The PDK used here is IHP SG13G2 with a modified .lib file: the timing, capacitance and power values were changed, while the .lef, .gds and wire RC files are unchanged. All results below are for the modified .lib, and differ from what the original PDK gives.

--- config.mk ---
export PLATFORM = ihp-sg13g2
export DESIGN_NAME = adc_conv_sequencer_flat
export DESIGN_NICKNAME = d
export VERILOG_FILES = /design/src/rtl/adc_seq_pkg.sv /design/src/rtl/adc_conv_sequencer_if.sv /design/src/rtl/adc_sample_timer.sv /design/src/rtl/adc_conv_sequencer.sv /design/src/flat_wrapper.sv
export SDC_FILE = /design/constraint.sdc
export NUM_CORES = 1
export LEC_CHECK = 0
export BUFFER_PORTS_ARGS = -buffer_cell sg13g2_buf_2
export CORE_ASPECT_RATIO = 0.6
export CORE_UTILIZATION = 45
export DETAILED_ROUTE_END_ITERATION = 16
export GPL_ROUTABILITY_DRIVEN = 1
export LIB_FILES = /design/modified/sg13g2_stdcell_typ_1p20V_25C.lib
export PLACE_DENSITY = 0.68
export SYNTH_ARGS = -nofsm -noshare
export SYNTH_HDL_FRONTEND = slang
export SYNTH_SLANG_ARGS = --single-unit
--- constraint.sdc ---
create_clock -name CLOCK_27M -period 1.3 [get_ports CLOCK_27M]
set_input_delay 0.195 -clock CLOCK_27M [delete_from_list [all_inputs] [get_ports CLOCK_27M]]
set_output_delay 0.195 -clock CLOCK_27M [all_outputs]
set_load 0.05 [all_outputs]
--- src/rtl/adc_seq_pkg.sv ---
// Shared types and widths for the ADC conversion sequencer.
package adc_seq_pkg;

  localparam int unsigned DATA_W = 16;
  localparam int unsigned CH_W   = 3;

  typedef enum logic [2:0] {
    ADC_RST,
    IDLE,
    CONVST,
    WAIT_HI,
    WAIT_LO,
    RD_LO,
    OUT,
    RD_HI
  } state_e;

endpackage

--- src/rtl/adc_conv_sequencer_if.sv ---
// Downstream sample stream (valid/ready) from the ADC sequencer.
// FRAME_CNT_EN adds the sample_frame counter field.
interface adc_conv_sequencer_if;
  import adc_seq_pkg::*;

  logic [DATA_W-1:0] sample_data;
  logic [CH_W-1:0]   sample_ch;
  logic              sample_valid;
  logic              sample_ready;
  logic              frame_done;
`ifdef FRAME_CNT_EN
  logic [15:0]       sample_frame;

  modport master (output sample_data, sample_ch, sample_valid, frame_done, sample_frame,
                  input  sample_ready);
  modport slave  (input  sample_data, sample_ch, sample_valid, frame_done, sample_frame,
                  output sample_ready);
`else
  modport master (output sample_data, sample_ch, sample_valid, frame_done,
                  input  sample_ready);
  modport slave  (input  sample_data, sample_ch, sample_valid, frame_done,
                  output sample_ready);
`endif

endinterface

--- src/rtl/adc_sample_timer.sv ---
// Sample-period divider: counts 0..SAMPLE_DIV-1 while enabled, tick on terminal count.
module adc_sample_timer #(
  parameter int unsigned SAMPLE_DIV = 270
) (
  input  logic clk_i,
  input  logic rst_ni,
  input  logic enable_i,
  output logic tick_o
);

  localparam int unsigned CntW = $clog2(SAMPLE_DIV);
  localparam logic [CntW-1:0] Last = CntW'(SAMPLE_DIV - 1);

  logic [CntW-1:0] cnt_q, cnt_d;

  always_comb begin
    cnt_d = cnt_q;
    if (!enable_i || cnt_q == Last) cnt_d = '0;
    else                            cnt_d = cnt_q + CntW'(1);
  end

  always_ff @(posedge clk_i or negedge rst_ni) begin
    if (!rst_ni) cnt_q <= '0;
    else         cnt_q <= cnt_d;
  end

  assign tick_o = enable_i && (cnt_q == Last);

endmodule

--- src/rtl/adc_conv_sequencer.sv ---
// Periodic conversion/readout sequencer for an 8-channel parallel SAR ADC.
// Optional FRAME_CNT_EN adds a 16-bit frame counter on the sample stream.
module adc_conv_sequencer
  import adc_seq_pkg::*;
#(
  parameter int unsigned SAMPLE_DIV  = 270,
  parameter int unsigned NUM_CH      = 8,
  parameter int unsigned CONVST_CYC  = 2,
  parameter int unsigned RD_LOW_CYC  = 3,
  parameter int unsigned RD_HIGH_CYC = 2,
  parameter int unsigned RST_CYC     = 8,
  parameter int unsigned BUSY_TO     = 200
) (
  input  logic                 CLOCK_27M,
  input  logic                 rst,
  input  logic                 enable,
  input  logic                 Busy,
  input  logic [DATA_W-1:0]    DB,
  output logic                 convst_A,
  output logic                 convst_B,
  output logic                 convst_C,
  output logic                 convst_D,
  output logic                 RD_N,
  output logic                 ADC_CS_N,
  output logic                 ADCrst,
  output logic                 STBY_N,
  output logic                 HW_N,
  output logic                 PAR_N,
  output logic                 WR_N,
  adc_conv_sequencer_if.master smp,
  output logic                 overrun,
  output logic                 busy_err
);

  state_e            state_q, state_d;
  logic [15:0]       cnt_q, cnt_d;
  logic [CH_W-1:0]   ch_q, ch_d, sch_q, sch_d;
  logic [DATA_W-1:0] data_q, data_d;
  logic              done_q, done_d;
  logic              ovr_q, ovr_d, err_q, err_d;
  logic              busy_meta_q, busy_sync_q;
  logic              tick;

  adc_sample_timer #(
    .SAMPLE_DIV (SAMPLE_DIV)
  ) u_timer (
    .clk_i    (CLOCK_27M),
    .rst_ni   (rst),
    .enable_i (enable),
    .tick_o   (tick)
  );

  always_comb begin
    state_d = state_q;
    cnt_d   = cnt_q + 16'd1;
    ch_d    = ch_q;
    sch_d   = sch_q;
    data_d  = data_q;
    done_d  = 1'b0;
    // Ticks outside IDLE are dropped and flagged; the running frame is unaffected.
    ovr_d   = ovr_q | (tick && state_q != IDLE);
    err_d   = err_q;
    unique case (state_q)
      ADC_RST: if (cnt_q == 16'(RST_CYC - 1)) begin
        state_d = IDLE;
        cnt_d   = '0;
      end
      IDLE: begin
        cnt_d = '0;
        if (tick) state_d = CONVST;
      end
      CONVST: if (cnt_q == 16'(CONVST_CYC - 1)) begin
        state_d = WAIT_HI;
        cnt_d   = '0;
      end
      WAIT_HI: begin
        if (busy_sync_q) begin
          state_d = WAIT_LO;
          cnt_d   = '0;
        end else if (cnt_q == 16'(BUSY_TO - 1)) begin
          err_d   = 1'b1;
          state_d = IDLE;
          cnt_d   = '0;
        end
      end
      WAIT_LO: begin
        if (!busy_sync_q) begin
          state_d = RD_LO;
          ch_d    = '0;
          cnt_d   = '0;
        end else if (cnt_q == 16'(BUSY_TO - 1)) begin
          err_d   = 1'b1;
          state_d = IDLE;
          cnt_d   = '0;
        end
      end
      RD_LO: if (cnt_q == 16'(RD_LOW_CYC - 1)) begin
        data_d  = DB;
        sch_d   = ch_q;
        state_d = OUT;
        cnt_d   = '0;
      end
      OUT: begin
        cnt_d = '0;
        if (smp.sample_ready) begin
          if (ch_q == CH_W'(NUM_CH - 1)) begin
            done_d  = 1'b1;
            state_d = IDLE;
          end else begin
            ch_d    = ch_q + CH_W'(1);
            state_d = RD_HI;
          end
        end
      end
      RD_HI: if (cnt_q == 16'(RD_HIGH_CYC - 1)) begin
        state_d = RD_LO;
        cnt_d   = '0;
      end
      default: state_d = ADC_RST;
    endcase
  end

  always_ff @(posedge CLOCK_27M or negedge rst) begin
    if (!rst) begin
      state_q     <= ADC_RST;
      cnt_q       <= '0;
      ch_q        <= '0;
      sch_q       <= '0;
      data_q      <= '0;
      done_q      <= 1'b0;
      ovr_q       <= 1'b0;
      err_q       <= 1'b0;
      busy_meta_q <= 1'b0;
      busy_sync_q <= 1'b0;
    end else begin
      state_q     <= state_d;
      cnt_q       <= cnt_d;
      ch_q        <= ch_d;
      sch_q       <= sch_d;
      data_q      <= data_d;
      done_q      <= done_d;
      ovr_q       <= ovr_d;
      err_q       <= err_d;
      busy_meta_q <= Busy;
      busy_sync_q <= busy_meta_q;
    end
  end

`ifdef FRAME_CNT_EN
  logic [15:0] frame_q;

  always_ff @(posedge CLOCK_27M or negedge rst) begin
    if (!rst)        frame_q <= '0;
    else if (done_d) frame_q <= frame_q + 16'd1;
  end

  assign smp.sample_frame = frame_q;
`endif

  assign convst_A = (state_q == CONVST);
  assign convst_B = convst_A;
  assign convst_C = convst_A;
  assign convst_D = convst_A;
  assign RD_N     = (state_q != RD_LO);
  assign ADC_CS_N = (state_q != RD_LO);
  assign ADCrst   = (state_q == ADC_RST);
  assign STBY_N   = 1'b1;
  assign HW_N     = 1'b0;
  assign PAR_N    = 1'b0;
  assign WR_N     = 1'b1;

  assign smp.sample_data  = data_q;
  assign smp.sample_ch    = sch_q;
  assign smp.sample_valid = (state_q == OUT);
  assign smp.frame_done   = done_q;
  assign overrun          = ovr_q;
  assign busy_err         = err_q;

endmodule

--- src/flat_wrapper.sv ---
// flat-port wrapper written by rule: the top's interface ports become plain ports
module adc_conv_sequencer_flat import adc_seq_pkg::*;
#(
  parameter int unsigned SAMPLE_DIV  = 270,
  parameter int unsigned NUM_CH      = 8,
  parameter int unsigned CONVST_CYC  = 2,
  parameter int unsigned RD_LOW_CYC  = 3,
  parameter int unsigned RD_HIGH_CYC = 2,
  parameter int unsigned RST_CYC     = 8,
  parameter int unsigned BUSY_TO     = 200
)
  (CLOCK_27M, rst, enable, Busy, DB, convst_A, convst_B, convst_C, convst_D, RD_N, ADC_CS_N, ADCrst, STBY_N, HW_N, PAR_N, WR_N, overrun, busy_err, smp_sample_data, smp_sample_ch, smp_sample_valid, smp_frame_done, smp_sample_ready);
  adc_conv_sequencer_if smp_i ();
  input  logic CLOCK_27M;
  input  logic rst;
  input  logic enable;
  input  logic Busy;
  input  logic [DATA_W-1:0] DB;
  output logic convst_A;
  output logic convst_B;
  output logic convst_C;
  output logic convst_D;
  output logic RD_N;
  output logic ADC_CS_N;
  output logic ADCrst;
  output logic STBY_N;
  output logic HW_N;
  output logic PAR_N;
  output logic WR_N;
  output logic overrun;
  output logic busy_err;
  output wire logic [$bits(smp_i.sample_data)-1:0] smp_sample_data;
  output wire logic [$bits(smp_i.sample_ch)-1:0] smp_sample_ch;
  output wire logic [$bits(smp_i.sample_valid)-1:0] smp_sample_valid;
  output wire logic [$bits(smp_i.frame_done)-1:0] smp_frame_done;
  input wire logic [$bits(smp_i.sample_ready)-1:0] smp_sample_ready;
  assign smp_sample_data = smp_i.sample_data;
  assign smp_sample_ch = smp_i.sample_ch;
  assign smp_sample_valid = smp_i.sample_valid;
  assign smp_frame_done = smp_i.frame_done;
  assign smp_i.sample_ready = smp_sample_ready;
  adc_conv_sequencer #(.SAMPLE_DIV(SAMPLE_DIV), .NUM_CH(NUM_CH), .CONVST_CYC(CONVST_CYC), .RD_LOW_CYC(RD_LOW_CYC), .RD_HIGH_CYC(RD_HIGH_CYC), .RST_CYC(RST_CYC), .BUSY_TO(BUSY_TO)) u_core (.CLOCK_27M(CLOCK_27M), .rst(rst), .enable(enable), .Busy(Busy), .DB(DB), .convst_A(convst_A), .convst_B(convst_B), .convst_C(convst_C), .convst_D(convst_D), .RD_N(RD_N), .ADC_CS_N(ADC_CS_N), .ADCrst(ADCrst), .STBY_N(STBY_N), .HW_N(HW_N), .PAR_N(PAR_N), .WR_N(WR_N), .smp(smp_i), .overrun(overrun), .busy_err(busy_err));
endmodule
--- ihp-sg13g2_excerpts/config.mk ---
# Excerpt of ihp-sg13g2/config.mk
# The design's config.mk overrides what is set with ?=.
export DONT_USE_CELLS += \
sg13g2_lgcp_1 \
sg13g2_sighold \
sg13g2_slgcp_1 \
sg13g2_dfrbp_2
export CORE_MARGIN ?= 17.5
export PLACE_DENSITY ?= 0.65
export MIN_ROUTING_LAYER    ?= Metal2
export MAX_ROUTING_LAYER    ?= Metal5
--- ihp-sg13g2_excerpts/tech.lef ---
# Excerpt of ihp-sg13g2/lef/sg13g2_tech.lef
LAYER Metal1
  TYPE ROUTING ;
  DIRECTION HORIZONTAL ;
  PITCH 0.42 ;
  WIDTH 0.16 ;
END Metal1
LAYER Metal2
  TYPE ROUTING ;
  DIRECTION VERTICAL ;
  PITCH 0.48 ;
  WIDTH 0.20 ;
END Metal2
LAYER Metal3
  TYPE ROUTING ;
  DIRECTION HORIZONTAL ;
  PITCH 0.42 ;
  WIDTH 0.20 ;
END Metal3
LAYER Metal4
  TYPE ROUTING ;
  DIRECTION VERTICAL ;
  PITCH 0.48 ;
  WIDTH 0.20 ;
END Metal4
LAYER Metal5
  TYPE ROUTING ;
  DIRECTION HORIZONTAL ;
  PITCH 0.42 ;
  WIDTH 0.20 ;
END Metal5
# Excerpt of ihp-sg13g2/lef/sg13g2_stdcell.lef
SITE CoreSite
  CLASS CORE ;
  SIZE 0.48 BY 3.78 ;
END CoreSite
--- ihp-sg13g2_excerpts/setRC.tcl ---
# Excerpt of ihp-sg13g2/setRC.tcl
# Resistance in kohm and capacitance in pF, per um of wire. Final timing uses extracted values instead.
set_layer_rc -layer Metal2 -resistance 2.53519E-03 -capacitance 1.69121E-04
set_layer_rc -layer Metal3 -resistance 1.54329E-03 -capacitance 1.82832E-04
set_layer_rc -layer Metal4 -resistance 6.31424E-04 -capacitance 1.66454E-04
set_layer_rc -layer Metal5 -resistance 6.84051E-04 -capacitance 8.57431E-05
set_wire_rc -signal -resistance 2.07259E-03 -capacitance 1.73072E-04
set_wire_rc -clock -resistance 2.48603E-03 -capacitance 1.44812E-04
--- ihp-sg13g2_excerpts/modified/cells.lib ---
/* Modified .lib (not the original IHP SG13G2 values) */
/* Excerpt of the modified library that the flow read. Cells: for some kinds of gate, the type with
   the most total area after synthesis of the first run. It also covers part of the worst setup path
   after layout of the first run. Delay tables are given for some arcs of that path, cut to the rows
   and columns near its slews and loads. Of an arc's conditions, only those that set its delay on
   the path are kept. The other tables are samples, cut to their first index points. Everything else
   is left out. */
/* /design/modified/sg13g2_stdcell_typ_1p20V_25C.lib (modified) */
library (sg13g2_stdcell_typ_1p20V_25C) {
  delay_model : table_lookup;
  capacitive_load_unit (1,pf);
  leakage_power_unit : "1pW";
  time_unit : "1ns";
  voltage_unit : "1V";
  nom_voltage : 1.2;
  power_lut_template (POWER_7x7ds1) {
    variable_1 : input_transition_time;
    variable_2 : total_output_net_capacitance;
  }
  lu_table_template (TIMING_DELAY_7x7ds1) {
    variable_1 : input_net_transition;
    variable_2 : total_output_net_capacitance;
  }
  power_lut_template (passive_POWER_7x1ds1) {
    variable_1 : input_transition_time;
  }
  cell (sg13g2_a21oi_1) {
    area : 9.072;
    cell_leakage_power : 80.1339;
    pin (Y) {
      direction : "output";
      function : "!((A1*A2)+B1)";
      timing () {
        related_pin : "A1";
        timing_sense : negative_unate;
        timing_type : combinational;
        cell_rise (TIMING_DELAY_7x7ds1) {
          index_1 ("0.0186, 0.0966, 0.174");
          index_2 ("0.001, 0.0234");
          values ( \
            "0.0445647, 0.169768", \
            "0.0690154, 0.200604", \
            "0.0823998, 0.226529" \
          );
        }
      }
    }
    pin (A1) {
      direction : "input";
      capacitance : 0.00319476;
    }
    pin (A2) {
      direction : "input";
      capacitance : 0.00323246;
    }
    pin (B1) {
      direction : "input";
      capacitance : 0.00305099;
    }
  }
  cell (sg13g2_and3_1) {
    area : 12.7008;
    cell_leakage_power : 55.7316;
    pin (X) {
      direction : "output";
      function : "(A*B*C)";
      timing () {
        related_pin : "A";
        timing_sense : positive_unate;
        timing_type : combinational;
        cell_rise (TIMING_DELAY_7x7ds1) {
          index_1 ("0.0186, 0.0966");
          index_2 ("0.001, 0.0234");
          values ( \
            "0.0575363, 0.105925", \
            "0.077888, 0.126604" \
          );
        }
      }
    }
    pin (A) {
      direction : "input";
      capacitance : 0.00294144;
    }
    pin (B) {
      direction : "input";
      capacitance : 0.00291672;
    }
    pin (C) {
      direction : "input";
      capacitance : 0.00292608;
    }
  }
  cell (sg13g2_buf_1) {
    area : 7.2576;
    cell_leakage_power : 47.4363;
    pin (X) {
      direction : "output";
      function : "A";
    }
    pin (A) {
      direction : "input";
      capacitance : 0.00226339;
    }
  }
  cell (sg13g2_buf_2) {
    area : 9.072;
    pin (X) {
      direction : "output";
      function : "A";
      timing () {
        related_pin : "A";
        timing_sense : positive_unate;
        timing_type : combinational;
        cell_fall (TIMING_DELAY_7x7ds1) {
          index_1 ("0.174, 0.3294");
          index_2 ("0.0468, 0.078");
          values ( \
            "0.130135, 0.154898", \
            "0.157022, 0.181745" \
          );
        }
      }
    }
    pin (A) {
      direction : "input";
      capacitance : 0.00261926;
    }
  }
  cell (sg13g2_dfrbpq_1) {
    area : 48.9888;
    cell_leakage_power : 336.941;
    pin (Q) {
      direction : "output";
      function : "IQ";
      timing () {
        related_pin : "CLK";
        timing_sense : non_unate;
        timing_type : rising_edge;
        cell_rise (TIMING_DELAY_7x7ds1) {
          index_1 ("0.0186, 0.0966");
          index_2 ("0.039, 0.0648, 0.108");
          values ( \
            "0.153626, 0.19531, 0.264645", \
            "0.175818, 0.217295, 0.286675" \
          );
        }
      }
    }
    pin (CLK) {
      direction : "input";
      capacitance : 0.00310204;
      internal_power () {
        rise_power (passive_POWER_7x1ds1) {
          index_1 ("0.0186, 0.0966, 0.174");
          values ( \
            "0.013919, 0.0134322, 0.0134655" \
          );
        }
      }
    }
    pin (D) {
      direction : "input";
      capacitance : 0.00158997;
    }
    pin (RESET_B) {
      direction : "input";
      capacitance : 0.00569706;
    }
    ff (IQ,IQN) {
      clear : "RESET_B'";
      clocked_on : "CLK";
      next_state : "D";
    }
  }
  cell (sg13g2_inv_1) {
    area : 5.4432;
    cell_leakage_power : 22.6812;
    pin (Y) {
      direction : "output";
      function : "!(A)";
      timing () {
        related_pin : "A";
        timing_sense : negative_unate;
        timing_type : combinational;
        cell_rise (TIMING_DELAY_7x7ds1) {
          index_1 ("0.0186, 0.0966, 0.174");
          index_2 ("0.001, 0.0234, 0.039");
          values ( \
            "0.0119275, 0.0492402, 0.0743195", \
            "0.0231034, 0.0738798, 0.0999584", \
            "0.0286864, 0.0933974, 0.122517" \
          );
        }
      }
    }
    pin (A) {
      direction : "input";
      capacitance : 0.0031542;
    }
  }
  cell (sg13g2_mux2_1) {
    area : 18.144;
    cell_leakage_power : 100.999;
    pin (X) {
      direction : "output";
      function : "(!S*A0)+(S*A1)";
      timing () {
        related_pin : "S";
        timing_sense : negative_unate;
        timing_type : combinational;
        when : "(A0 * !A1)";
        cell_rise (TIMING_DELAY_7x7ds1) {
          index_1 ("0.0186, 0.0966, 0.174");
          index_2 ("0.001, 0.0234");
          values ( \
            "0.091294, 0.145995", \
            "0.117602, 0.172385", \
            "0.133963, 0.188725" \
          );
        }
      }
      internal_power () {
        related_pin : "S";
        rise_power (POWER_7x7ds1) {
          index_1 ("0.0186, 0.0966");
          index_2 ("0.001, 0.0234, 0.039");
          values ( \
            "0.0087137, 0.00907908, 0.00910548", \
            "0.00862601, 0.00897286, 0.00902892" \
          );
        }
      }
    }
    pin (A0) {
      direction : "input";
      capacitance : 0.00308641;
    }
    pin (A1) {
      direction : "input";
      capacitance : 0.00320192;
    }
    pin (S) {
      direction : "input";
      capacitance : 0.00560584;
    }
  }
  cell (sg13g2_nand2_1) {
    area : 7.2576;
    cell_leakage_power : 37.373;
    pin (Y) {
      direction : "output";
      function : "!(A*B)";
      timing () {
        related_pin : "B";
        timing_sense : negative_unate;
        timing_type : combinational;
        cell_fall (TIMING_DELAY_7x7ds1) {
          index_1 ("0.0186, 0.0966, 0.174");
          index_2 ("0.0234, 0.039, 0.0648");
          values ( \
            "0.0910043, 0.13622, 0.210954", \
            "0.117193, 0.162965, 0.237883", \
            "0.139415, 0.187441, 0.263388" \
          );
        }
      }
    }
    pin (A) {
      direction : "input";
      capacitance : 0.00274163;
    }
    pin (B) {
      direction : "input";
      capacitance : 0.00282921;
    }
  }
  cell (sg13g2_nor2_1) {
    area : 7.2576;
    cell_leakage_power : 60.5342;
    pin (Y) {
      direction : "output";
      function : "!(A+B)";
      internal_power () {
        related_pin : "B";
        rise_power (POWER_7x7ds1) {
          index_1 ("0.0186, 0.0966");
          index_2 ("0.001, 0.0234");
          values ( \
            "0.00225438, 0.00267604", \
            "0.00217019, 0.00242041" \
          );
        }
      }
    }
    pin (A) {
      direction : "input";
      capacitance : 0.00361841;
    }
    pin (B) {
      direction : "input";
      capacitance : 0.00347368;
    }
  }
  cell (sg13g2_nor4_1) {
    area : 10.8864;
    pin (Y) {
      direction : "output";
      function : "!(A+B+C+D)";
      timing () {
        related_pin : "C";
        timing_sense : negative_unate;
        timing_type : combinational;
        cell_rise (TIMING_DELAY_7x7ds1) {
          index_1 ("0.0966, 0.174");
          index_2 ("0.001, 0.0234");
          values ( \
            "0.0814492, 0.261559", \
            "0.0928265, 0.277962" \
          );
        }
      }
    }
    pin (A) {
      direction : "input";
      capacitance : 0.00355423;
    }
    pin (B) {
      direction : "input";
      capacitance : 0.00357357;
    }
    pin (C) {
      direction : "input";
      capacitance : 0.00353707;
    }
    pin (D) {
      direction : "input";
      capacitance : 0.00337078;
    }
  }
  cell (sg13g2_o21ai_1) {
    area : 9.072;
    cell_leakage_power : 81.0496;
    pin (Y) {
      direction : "output";
      function : "!((A1+A2)*B1)";
      timing () {
        related_pin : "A1";
        timing_sense : negative_unate;
        timing_type : combinational;
        cell_rise (TIMING_DELAY_7x7ds1) {
          index_1 ("0.0186, 0.0966, 0.174");
          index_2 ("0.001, 0.0234");
          values ( \
            "0.0401049, 0.134176", \
            "0.057209, 0.153619", \
            "0.0683304, 0.170259" \
          );
        }
      }
    }
    pin (A1) {
      direction : "input";
      capacitance : 0.00451788;
    }
    pin (A2) {
      direction : "input";
      capacitance : 0.0044764;
    }
    pin (B1) {
      direction : "input";
      capacitance : 0.0043009;
    }
  }
  cell (sg13g2_or4_1) {
    area : 14.5152;
    cell_leakage_power : 98.0461;
    pin (X) {
      direction : "output";
      function : "(A+B+C+D)";
      timing () {
        related_pin : "A";
        timing_sense : positive_unate;
        timing_type : combinational;
        cell_rise (TIMING_DELAY_7x7ds1) {
          index_1 ("0.0186, 0.0966");
          index_2 ("0.001, 0.0234");
          values ( \
            "0.060795, 0.123472", \
            "0.099567, 0.162106" \
          );
        }
      }
    }
    pin (A) {
      direction : "input";
      capacitance : 0.00295015;
    }
    pin (B) {
      direction : "input";
      capacitance : 0.00284675;
    }
    pin (C) {
      direction : "input";
      capacitance : 0.0028094;
    }
    pin (D) {
      direction : "input";
      capacitance : 0.00271581;
    }
  }
  cell (sg13g2_tiehi) {
    area : 7.2576;
    cell_leakage_power : 46.4529;
    pin (L_HI) {
      direction : "output";
      function : "1";
    }
  }
  cell (sg13g2_xor2_1) {
    area : 14.5152;
    cell_leakage_power : 88.7122;
    pin (X) {
      direction : "output";
      function : "(A^B)";
      timing () {
        related_pin : "A";
        timing_sense : non_unate;
        timing_type : combinational;
        cell_rise (TIMING_DELAY_7x7ds1) {
          index_1 ("0.0186, 0.0966");
          index_2 ("0.001, 0.0234");
          values ( \
            "0.0446319, 0.144907", \
            "0.0663781, 0.170063" \
          );
        }
      }
    }
    pin (A) {
      direction : "input";
      capacitance : 0.00764121;
    }
    pin (B) {
      direction : "input";
      capacitance : 0.00683036;
    }
  }
}
(results with the modified .lib)
* Cells and area after synthesis of the first run, for the excerpt's cell types
** Cells by type
- dfrbpq_1 :: number 55, area 2694.4 µm²
- mux2_1 :: number 19, area 344.7 µm²
- nor2_1 :: number 31, area 225.0 µm²
- xor2_1 :: number 12, area 174.2 µm²
- nand2_1 :: number 17, area 123.4 µm²
- and3_1 :: number 8, area 101.6 µm²
- a21oi_1 :: number 11, area 99.8 µm²
- o21ai_1 :: number 9, area 81.6 µm²
- buf_1 :: number 11, area 79.8 µm²
- inv_1 :: number 10, area 54.4 µm²
- nor4_1 :: number 5, area 54.4 µm²
- buf_2 :: number 4, area 36.3 µm²
- or4_1 :: number 1, area 14.5 µm²
- tiehi :: number 1, area 7.3 µm²
- other types (18) :: number 69, area 776.4 µm²
- all cells :: number 263, area 4867.8 µm²

* Slew, load and delay along the final worst setup path of the first run
With extracted wires. A load is pins plus wire; the timer also models wire resistance, so a delay can differ from the table's value at that load.
** Launch
- Path type :: register to register
- Launch clock arrival :: 0.1565 ns
** Arcs
- dfrbpq_1 :: pins CLK -> Q, transitions rise -> rise, input wire delay 0.0000 ns, slew at the input 0.0359 ns, fanout 8, load capacitance 0.0403 pF, cell delay 0.1603 ns, output arrival 0.3168 ns
- nor2b_1 :: pins B_N -> Y, transitions rise -> rise, input wire delay 0.0006 ns, slew at the input 0.0976 ns, fanout 2, load capacitance 0.0115 pF, cell delay 0.1120 ns, output arrival 0.4293 ns
- nand2_1 :: pins B -> Y, transitions rise -> fall, input wire delay 0.0001 ns, slew at the input 0.0763 ns, fanout 5, load capacitance 0.0268 pF, cell delay 0.1202 ns, output arrival 0.5496 ns
- nor4_1 :: pins C -> Y, transitions fall -> rise, input wire delay 0.0002 ns, slew at the input 0.1144 ns, fanout 1, load capacitance 0.0035 pF, cell delay 0.1041 ns, output arrival 0.6538 ns
- nand2_1 :: pins B -> Y, transitions rise -> fall, input wire delay 0.0000 ns, slew at the input 0.0860 ns, fanout 8, load capacitance 0.0515 pF, cell delay 0.1945 ns, output arrival 0.8483 ns
- buf_2 :: pins A -> X, transitions fall -> fall, input wire delay 0.0020 ns, slew at the input 0.2096 ns, fanout 8, load capacitance 0.0572 pF, cell delay 0.1439 ns, output arrival 0.9942 ns
- mux2_1 :: pins S -> X, transitions fall -> rise, input wire delay 0.0001 ns, slew at the input 0.0691 ns, fanout 1, load capacitance 0.0064 pF, cell delay 0.1214 ns, output arrival 1.1157 ns
** End of the path
- Arrival :: 1.1158 ns
- Data required time :: 1.3873 ns
- Setup slack :: 0.2715 ns

(results with the modified .lib)
==> flow_metrics.tcl, run 1 <==
set metrics [dict create \
    avgSynthCellArea_sq_um 18.51 \
    fin_crit_ps 1029 \
    max-cap-violations 0 \
    grt_pass1_wl_mm 13.59 \
    fin_area_sq_um 5476 \
    pin_count 55 \
    power_frac_comb_pct 31.0 \
    fp.dieH_um 115.6 \
    dieWidth_um 169.3 \
    drive_gt1_share_pct 20.86 \
    slew_headroom_pct 89.44 \
    p_switching_w 0.001878 \
    cts_tree "built" \
    grt_max_degree 9 \
    antenna_found_initial 0 \
    drt-total-wl_mm 8.393 \
    worst-endpoint-arrival_ps 1120 \
    grt_use_total_pct 6.035 \
    layout.nets 348 \
    power_frac_seq_pct 59.1 \
    drt_iter0_drc 91 \
    cts_max_path_buffers 2 \
    num_rows 20 \
    start_kind "flip-flop" \
    fin_ws_ps 271.5 \
    leakage_nw 239.5 \
    max_freq_mhz 972.3 \
    num_antenna_cells 0 \
    synth_top_area_share_pct 55.35 \
    drc 0 \
    clock_skew_ps 4.227 \
    well_tap_count 0 \
    io_buffers 50 \
    worstHoldStart "Busy" \
    switching_share_pct 29.26 \
    overflow 0 \
    period_share_pct 79.12 \
    rsz0062_at_grt "no" \
    r2r_start "u_core.state_q[0]" \
    routabilityCongestion 0.5308 \
    dr.pass1.iters 5 \
    root_buffer "buf_4" \
    hp-class "input pin to flip-flop" \
    cts_hold_buf 0 \
    post_drt_wl_per_cell_um 25.75 \
    synth.distinct_cells 32 \
    p_per_area_nw_per_um2 1172 \
    core_sq_um 10120 \
    clk_pin_slew_ps 40 \
    h-tree-depth 3 \
    setup_violations 0 \
    critPathMaxFanout 8 \
    vias 2030 \
    setup.worst_path.start "u_core.state_q[0]" \
    synth_area_sq_um 4868 \
    clock_power_share_pct 9.9 \
    synth_top_area_cell "dfrbpq_1" \
    placedInstanceArea_sq_um 5340 \
    cts_setup_buffers 0 \
    fin_setup_tns_ps 0 \
    synth_area_leaders "dfrbpq_1 55%, mux2_1 7.1%, nor2_1 4.6%" \
    ys.flop_type "dfrbpq_1" \
    p_int_w 0.004540 \
    ys_seq_area_share_pct 55.35 \
    cts.sink_count 55 \
    ir_drop_mv 13.05 \
    synth_cells 263 \
    place_hpwl_mm 6.549 \
    ys_seq_elements 55 \
    die_area_sq_um 19560 \
    endpoint_kind "flip-flop" \
    tightest_slew_ps 264.7 \
    area_growth_pct 12.49 \
    cts_resized 0 \
    cts_buffers 9 \
    yosys_warnings 1 \
    clock_latency_ps 160 \
    outcome "finished, final reports clean" \
    drv_fanout 0 \
    routed_via_density 6.227 \
    start_util_pct 48.08 \
    required_ps 1390 \
    finalHoldViolations 0 \
    slew_violations 0 \
    power_w 0.006417 \
    place_ws_ps 278.0 \
    grt_pass1_vias 2239 \
    critical_path_class "flip-flop to flip-flop" \
    ant_nets 0 \
]
[state kept, by name, indices dropped and copies added (netlist names)]
name and cells:
u_core.busy_meta_q 1, u_core.ch_q 3, u_core.busy_sync_q 1, u_core.u_timer.cnt_q 9, u_core.busy_err 1, u_core.smp.frame_done 1
u_core.overrun 1, u_core.state_q 3, u_core.smp.sample_data 16, u_core.smp.sample_ch 3, u_core.cnt_q 16
[metrics by stage]
stage	cells	utilization (%)	hold WS (ps)
3_5_place_dp	316	52.74	110.5
3_3_place_gp	316	52.74	106.6
5_1_grt	326	54.09	68.39
6_report	326	54.09	92.76
4_1_cts	326	54.09	81.29
2_1_floorplan	265	-	105.6
[power groups by stage]
stage,logic (W),registers [W],clock network [W]
finish,0.00199,0.00379,0.000637
detailed placement,0.00198,0.00382,0
global placement,0.00197,0.00380,0
CTS,0.00199,0.00379,0.000660
floorplan,0.00103,0.00421,0
global route,0.00213,0.00383,0.000717
[worst paths after layout]
| kind | endpoint | slack [ps] | cells past startpoint |
|---|---|---|---|
| worst max-delay path | u_core.smp.sample_data[12] | 270 | 6 |
| worst min-delay path | u_core.busy_meta_q | 90 | 1 |
| worst max register to register | u_core.smp.sample_data[12] | 270 | 6 |
| worst min register to register | u_core.busy_sync_q | 110 | 0 |
| max in group asynchronous | u_core.smp.sample_data[12] | 770 | 3 |
| min in group asynchronous | u_core.busy_sync_q | 160 | 1 |
[critical path, stage by stage (launching register included)]
cell	delay, ps
dfrbpq_1	160
nor2b_1	110
nand2_1	120
nor4_1	100
nand2_1	190
buf_2	140
mux2_1	120
[cell usage after synthesis, types with 2 or more instances]
| library cell | count |
|---|---|
| a22oi_1 | 5 |
| nand3b_1 | 2 |
| buf_2 | 4 |
| xnor2_1 | 10 |
| a21o_1 | 4 |
| nor4_1 | 5 |
| o21ai_1 | 9 |
| inv_1 | 10 |
| nor2_2 | 3 |
| xor2_1 | 12 |
| nand2b_1 | 3 |
| and2_1 | 5 |
| and3_1 | 8 |
| nand2_1 | 17 |
| dfrbpq_1 | 55 |
| nor2_1 | 31 |
| a21oi_1 | 11 |
| and4_1 | 2 |
| nand4_1 | 5 |
| nor2b_1 | 10 |
| nor4_2 | 2 |
| buf_1 | 11 |
| nand3_1 | 12 |
| mux2_1 | 19 |
[cell type report]
cell class                 instances  area, sq um
tie                                4        29.03
fill                             548         4648
multi-input combinational        181         1989
timing repair buffer              66        573.4
inverter                          10        54.43
clock inverter                     1        5.443
sequential                        55         2694
clock buffer                       9        130.6
[layer usage]
metal | global-route usage [%] | wire, um | part of all wire [%] | vias to the layer above
Metal4 | 0.02287 | 90 | 1.1 | 0
Metal3 | 12.05 | 4844 | 58 | 25
Metal5 | 0 | 0 | 0 | -
Metal2 | 11.94 | 3458 | 41 | 942
Metal1 | - | - | - | 1063
[logic make-up (layout without fill, tap and decap cells)]
group	after synthesis	count (layout)	share of synthesized area [%]
other	2	4	0.2982
AOI/OAI and AO/OA	30	30	6.183
xor gates and xnor gates	22	22	6.560
DFF	55	55	55.35
buffers and inverters	25	86	3.504
and+or+nand+nor	110	110	21.02
muxes	19	19	7.082
[cells in the final DEF, fill, tap and decap left out, drive strengths merged]
cell / n
buf: 75
dfrbpq: 55
nor2: 34
mux2: 19
nand2: 17
nand3: 12
xor2: 12
inv: 11
a21oi: 11
nor2b: 10
xnor2: 10
o21ai: 9
and3: 9
nor4: 7
and2: 5
a22oi: 5
nand4: 5
a21o: 4
nand2b: 3
nand3b: 2
and4: 2
tielo: 2
tiehi: 2
nor3: 2
a221oi: 1
or4: 1
or2: 1
Note: power is estimated with default switching activity, not from simulation.
==> run 2, diff against run 1 <==
- ABC_AREA: default -> 1
- clock period: 1.3 -> 0.95 ns (I/O delays scaled with it)
(results with the modified .lib)
==> run 2 against run 1 <==
Effect of this change: via count up 2.5%; sequential share of layout area rose by 0.051 points; routed wire length fell by 2.5%; critical path depth increased by 4; critical path type unchanged; largest power group unchanged; clock-buffer cell count unchanged.
==> flow_metrics.tcl, run 2 <==
set metrics [dict create \
    synth_most_common_cell "dfrbpq_1" \
    clock_latency_ps 160 \
    p_switching_w 0.002553 \
    p_per_area_nw_per_um2 1586 \
    slowest_stage "nor4_2" \
    setup_violations 0 \
    path_cells "inv_1, nand4_1, nor4_2, buf_2, nand2_2, o21ai_1, nand3_1, nor2_2, buf_1, o21ai_1" \
    p_int_w 0.006144 \
    critical_path_class "flip-flop to flip-flop" \
    area_growth_pct 16.40 \
    grt_pass1_wl_mm 12.75 \
    start_kind "flip-flop" \
    antenna_found_initial 0 \
    cp_num_buf_inv 3 \
    crit_top_cell "o21ai_1" \
    wl_metal4_um 143 \
    period_share_pct 93.32 \
    ir_drop_mv 15.39 \
    place_inst 346 \
    io_buffers 50 \
    grt_use_total_pct 6.034 \
    fin_crit_ps 886.5 \
    synth.distinct_cells 28 \
    h-tree-depth 3 \
    ys_seq_area_share_pct 57.18 \
    max-cap-violations 0 \
    drive_gt1_share_pct 22.89 \
    cts_buffers 9 \
    cts_tree "built" \
    max_stage_delay_ps 140 \
    final_cells 367 \
    switching_share_pct 29.36 \
    worst-endpoint-arrival_ps 980 \
    fin_setup_tns_ps 0 \
    seq_area_sq_um 2702 \
    power_frac_comb_pct 30.3 \
    r2r_cells 10 \
    cts_max_path_buffers 2 \
    hp-class "input pin to flip-flop" \
    synth_area_leaders "dfrbpq_1 57%, mux2_1 6.2%, inv_1 5.5%" \
    ys.flop_type "dfrbpq_1" \
    crit_cells 10 \
    dr.pass1.iters 4 \
    endpoint_kind "flip-flop" \
    synth_cells 287 \
    post_drt_wl_per_cell_um 22.30 \
    grt_pass1_vias 2174 \
    synth_commonest_cells "55 x dfrbpq_1, 48 x inv_1, 36 x nand2_1, 36 x nor2_1, 20 x nor3_1" \
    multi_input_area_sq_um 1669 \
    root_buffer "buf_4" \
    ys_seq_elements 55 \
    num_rows 20 \
    critPathTopFamily "simple AND/OR/NAND/NOR gates" \
    final_cell_mix "57 x buf_2, 51 x dfrbpq_1, 47 x inv_1" \
    metal2_length_mm 3.993 \
    clock_skew_ps 6.111 \
    outcome "finished, final reports clean" \
    synth_top_area_share_pct 57.18 \
    well_tap_count 0 \
    tightest_slew_ps 186.8 \
    fill_cells 566 \
    die_area_sq_um 19090 \
    slew_headroom_pct 92.55 \
    cts.sink_count 55 \
    clk_pin_slew_ps 40 \
    dieWidth_um 167.1 \
    vias 2080 \
    synth_area_sq_um 4712 \
    rsz0062_at_grt "yes" \
    critPathMaxFanout 6 \
    leakage_nw 225.7 \
    grt_max_degree 9 \
    start_util_pct 47.39 \
    overflow 0 \
    fp.dieH_um 114.3 \
    drt_iter0_drc 144 \
    place_hpwl_mm 6.493 \
    holdPathStages 1 \
    num_antenna_cells 0 \
    clock_power_share_pct 9.9 \
    yosys_warnings 1 \
    avgSynthCellArea_sq_um 16.42 \
    drv_fanout 0 \
    layout.nets 389 \
    required_ps 1040 \
    slew_violations 0 \
    max_freq_mhz 1128 \
    core_sq_um 9943 \
    finalHoldViolations 0 \
    synth_top_area_cell "dfrbpq_1" \
    drc 0 \
    wl_metal3_mm 4.048 \
    final_common_cell "buf_2" \
    power_frac_seq_pct 59.7 \
    routabilityCongestion 0.5132 \
    pin_count 55 \
    drt-total-wl_mm 8.185 \
    ant_nets 0 \
    routed_via_density 5.668 \
]
==> run 2: cell type report <==
cell class	count	area share (%)
clock inverters	1	0.09924
multi-input cells	172	30.43
inverters	48	4.830
tie cells	4	0.5293
repair buffers	78	12.47
clock buffers	9	2.382
flip-flops and latches	55	49.26
==> run 2: kinds of logic (layout without fill, tap and decap cells) <==
| logic type | count (synthesis) | after routing | share of synthesized area [%] |
|---|---|---|---|
| AND/OR/NAND/NOR | 128 | 128 | 23.41 |
| buffers and inverters | 58 | 136 | 7.393 |
| flip-flops | 55 | 55 | 57.18 |
| AO/OA/AOI/OAI | 28 | 28 | 5.543 |
| multiplexers | 16 | 16 | 6.161 |
| other | 2 | 4 | 0.3081 |
==> run 2: final timing paths <==
| path | from | endpoint | slack (ps) |
|---|---|---|---|
| hold reg to reg | u_core.busy_meta_q | u_core.busy_sync_q | 110 |
| setup / recovery | u_core.cnt_q[14] | u_core.state_q[1] | 60 |
| setup reg to reg | u_core.cnt_q[14] | u_core.state_q[1] | 60 |
| hold / removal | Busy | u_core.busy_meta_q | 40 |
| min in group asynchronous | rst | u_core.cnt_q[7] | 130 |
| max in group asynchronous | rst | u_core.smp.sample_data[3] | 570 |
==> run 2: worst register-to-register path: stages (launching register included) <==
cell and delay, ps:
dfrbpq_2 110, inv_1 20, nand4_1 100, nor4_2 140, buf_2 80, nand2_2 30, o21ai_1 80, nand3_1 70
nor2_2 90, buf_1 70, o21ai_1 30
==> run 2: what timing repair did <==
item / CTS / global route
endpoints found under the hold margin: 0 / 0
setup buffers: 0 / 11
gates resized for setup: 0 / 12
hold buffers: 0 / 0
endpoints found under the setup margin: 0 / 20
==> run 2: power groups by stage <==
stage / Sequential [W] / Combinational, W / Clock [W]
after floorplan: 0.00585 / 0.00122 / 0
final: 0.00519 / 0.00264 / 0.000865
after global placement: 0.00522 / 0.00259 / 0
after global routing: 0.00524 / 0.00286 / 0.000980
after CTS: 0.00520 / 0.00263 / 0.000896
after detailed placement: 0.00524 / 0.00261 / 0
==> run 2: per-stage QoR <==
stage | total power (W) | utilization (%) | area (sq um) | setup WS (ps) | hold WS (ps)
floorplan | 0.007072 | - | 4727 | 10.96 | 105.6
global placement | 0.007811 | 52.61 | 5231 | 80.12 | 105.8
detailed placement | 0.007850 | 52.61 | 5231 | 44.11 | 106.8
CTS | 0.008720 | 53.98 | 5367 | 30.31 | 25.98
global route | 0.009086 | 55.16 | 5485 | -36.49 | 11.96
finish | 0.008698 | 55.16 | 5485 | 63.48 | 39.57
==> run 2: routing by layer <==
metal	track usage [%]	vias up	share of wire (%)
Metal1	-	1119	-
Metal2	14.41	938	49
Metal3	10.30	23	49
Metal4	0	0	1.7
Metal5	0	-	0
==> run 3, diff against run 2 <==
- CELL_PAD_IN_SITES_DETAIL_PLACEMENT: default -> 1
- CELL_PAD_IN_SITES_GLOBAL_PLACEMENT: default -> 1
- CORE_MARGIN: default -> 24
- CORE_UTILIZATION: 45 -> 43
- PLACE_DENSITY: 0.68 -> default
- PLACE_DENSITY_LB_ADDON: default -> 0.1
(results with the modified .lib)
==> run 3 against run 2 <==
Effect of this change: register-to-register slack improved by 30 ps; sequential cell count unchanged; sequential share of layout area is 0.37 points lower; non-clock buffer count rose by 1; first-iteration DRC count is 27% lower; final cell count is 0.27% higher; critical endpoint is now u_core.state_q[2].
==> flow_metrics.tcl, run 3 (same netlist as run 2, synthesis figures left out) <==
set metrics [dict create \
    drive_gt1_share_pct 22.01 \
    rsz0062_at_grt "no" \
    final_common_cell "dfrbpq_1" \
    slew_violations 0 \
    ant_nets 0 \
    grt_pass1_wl_mm 14.38 \
    hp-class "input pin to flip-flop" \
    drt_iter0_drc 105 \
    fill_cells 713 \
    drc 0 \
    start_util_pct 46.21 \
    ir_drop_mv 10.23 \
    critical_path_class "flip-flop to flip-flop" \
    post_drt_wl_per_cell_um 25.37 \
    setup_violations 0 \
    finalHoldViolations 0 \
    io_buffers 50 \
    cts_hold_buf 0 \
    highest_layer "Metal4" \
    holdWs_ps 40.30 \
    p_per_area_nw_per_um2 1613 \
    clk_pin_slew_ps 40 \
    drt-total-wl_mm 9.336 \
    cts_max_path_buffers 2 \
    drv_fanout 0 \
    routed_via_density 5.693 \
    fin_crit_ps 852.3 \
    area_growth_pct 16.98 \
    grt_pass1_vias 2264 \
    grt_max_degree 9 \
    outcome "finished, final reports clean" \
    grt_use_total_pct 5.484 \
    leakage_nw 210.3 \
    overflow 0 \
    slew_headroom_pct 92.15 \
    period_share_pct 89.72 \
    worstHoldStart "Busy" \
    dieWidth_um 183.1 \
    die_area_sq_um 23640 \
    whs_endpoint "u_core.busy_meta_q" \
    start_kind "flip-flop" \
    vias 2095 \
    metal2_length_mm 4.193 \
    r2r_cells 11 \
    wl_metal3_mm 5.067 \
    ff2ff_setup_slack_ps 100 \
    dr.pass1.iters 4 \
    cts.sink_count 55 \
    well_tap_count 0 \
    power_w 0.008893 \
    place_hpwl_mm 7.564 \
    clock_latency_ps 160 \
    num_rows 20 \
    clock_skew_ps 4.833 \
    r2r_start "u_core.cnt_q[12]" \
    root_buffer "buf_4" \
    pin_count 55 \
    num_antenna_cells 0 \
    endpoint_kind "flip-flop" \
    critPathMaxFanout 6 \
    fin_setup_tns_ps 0 \
    tightest_slew_ps 196.8 \
    core_sq_um 10200 \
    holdPathStages 1 \
    cts_buffers 9 \
    cts_tree "built" \
    layout.nets 390 \
    max-cap-violations 0 \
    antenna_found_initial 0 \
    max_freq_mhz 1173 \
    required_ps 1040 \
    r2r_end "u_core.state_q[2]" \
    final_cell_mix "55 x dfrbpq_1, 54 x buf_2, 49 x inv_1" \
    routabilityCongestion 0.5453 \
    worst-endpoint-arrival_ps 940 \
    wl_metal4_um 76 \
    fp.dieH_um 129.1 \
    h-tree-depth 3 \
]
==> run 3: repair_timing <==
action                     4_1_cts  5_1_grt
resized for setup                0        9
setup endpoints to repair        0       23
hold endpoints to repair         0        0
setup buffers                    0        5
==> run 3: worst max-delay path by stage <==
stage	start	to	slack [ps]	cells past startpoint
global placement	u_core.cnt_q[13]	u_core.smp.sample_data[10]	40	8
floorplan	u_core.state_q[1]	u_core.cnt_q[2]	10	10
global route	u_core.cnt_q[12]	u_core.state_q[0]	5	11
finish	u_core.cnt_q[12]	u_core.state_q[2]	100	11
CTS	u_core.cnt_q[13]	u_core.smp.sample_data[10]	20	8
detailed placement	u_core.cnt_q[13]	u_core.smp.sample_data[10]	30	8
==> run 3: per-stage QoR <==
step | util [%] | area [sq um] | cells | setup slack, ps
after floorplan | - | 4727 | 289 | 10.96
after global placement | 51.80 | 5282 | 353 | 44.89
after global routing | 54.06 | 5512 | 368 | 4.891
after CTS | 53.13 | 5418 | 363 | 17.55
after detailed placement | 51.80 | 5282 | 353 | 30.95
final | 54.06 | 5512 | 368 | 97.66
==> run 3: layout make-up <==
class,count,area [sq um],share of cell area [%]
tie cells,4,29.03,0.5267
flip-flops and latches,55,2694,48.88
repair buffers,79,709.4,12.87
multi-input cells,172,1682,30.51
inverters,48,261.3,4.740
clock inverters,1,5.443,0.09875
clock buffers,9,130.6,2.370
==> run 3: worst max-delay path, cell delays in order (launching register included) <==
cell,delay (ps)
dfrbpq_1,110
inv_1,30
nand4_1,90
nor4_2,110
buf_2,80
nand2_1,40
o21ai_1,80
nand3_1,80
nor2_2,50
buf_8,60
nand2_2,30
o21ai_1,20
==> run 3: routing by layer <==
layer	vias to the layer above	track usage, %
Metal5	-	0
Metal4	0	0
Metal1	1120	-
Metal3	12	10.62
Metal2	963	11.34
==> run 3: report_power, final <==
group | total [W] | switching [W] | internal [W]
Sequential | 0.00520 | 0.000245 | 0.00496
Combinational | 0.00282 | 0.00189 | 0.000929
Clock | 0.000876 | 0.000517 | 0.000359
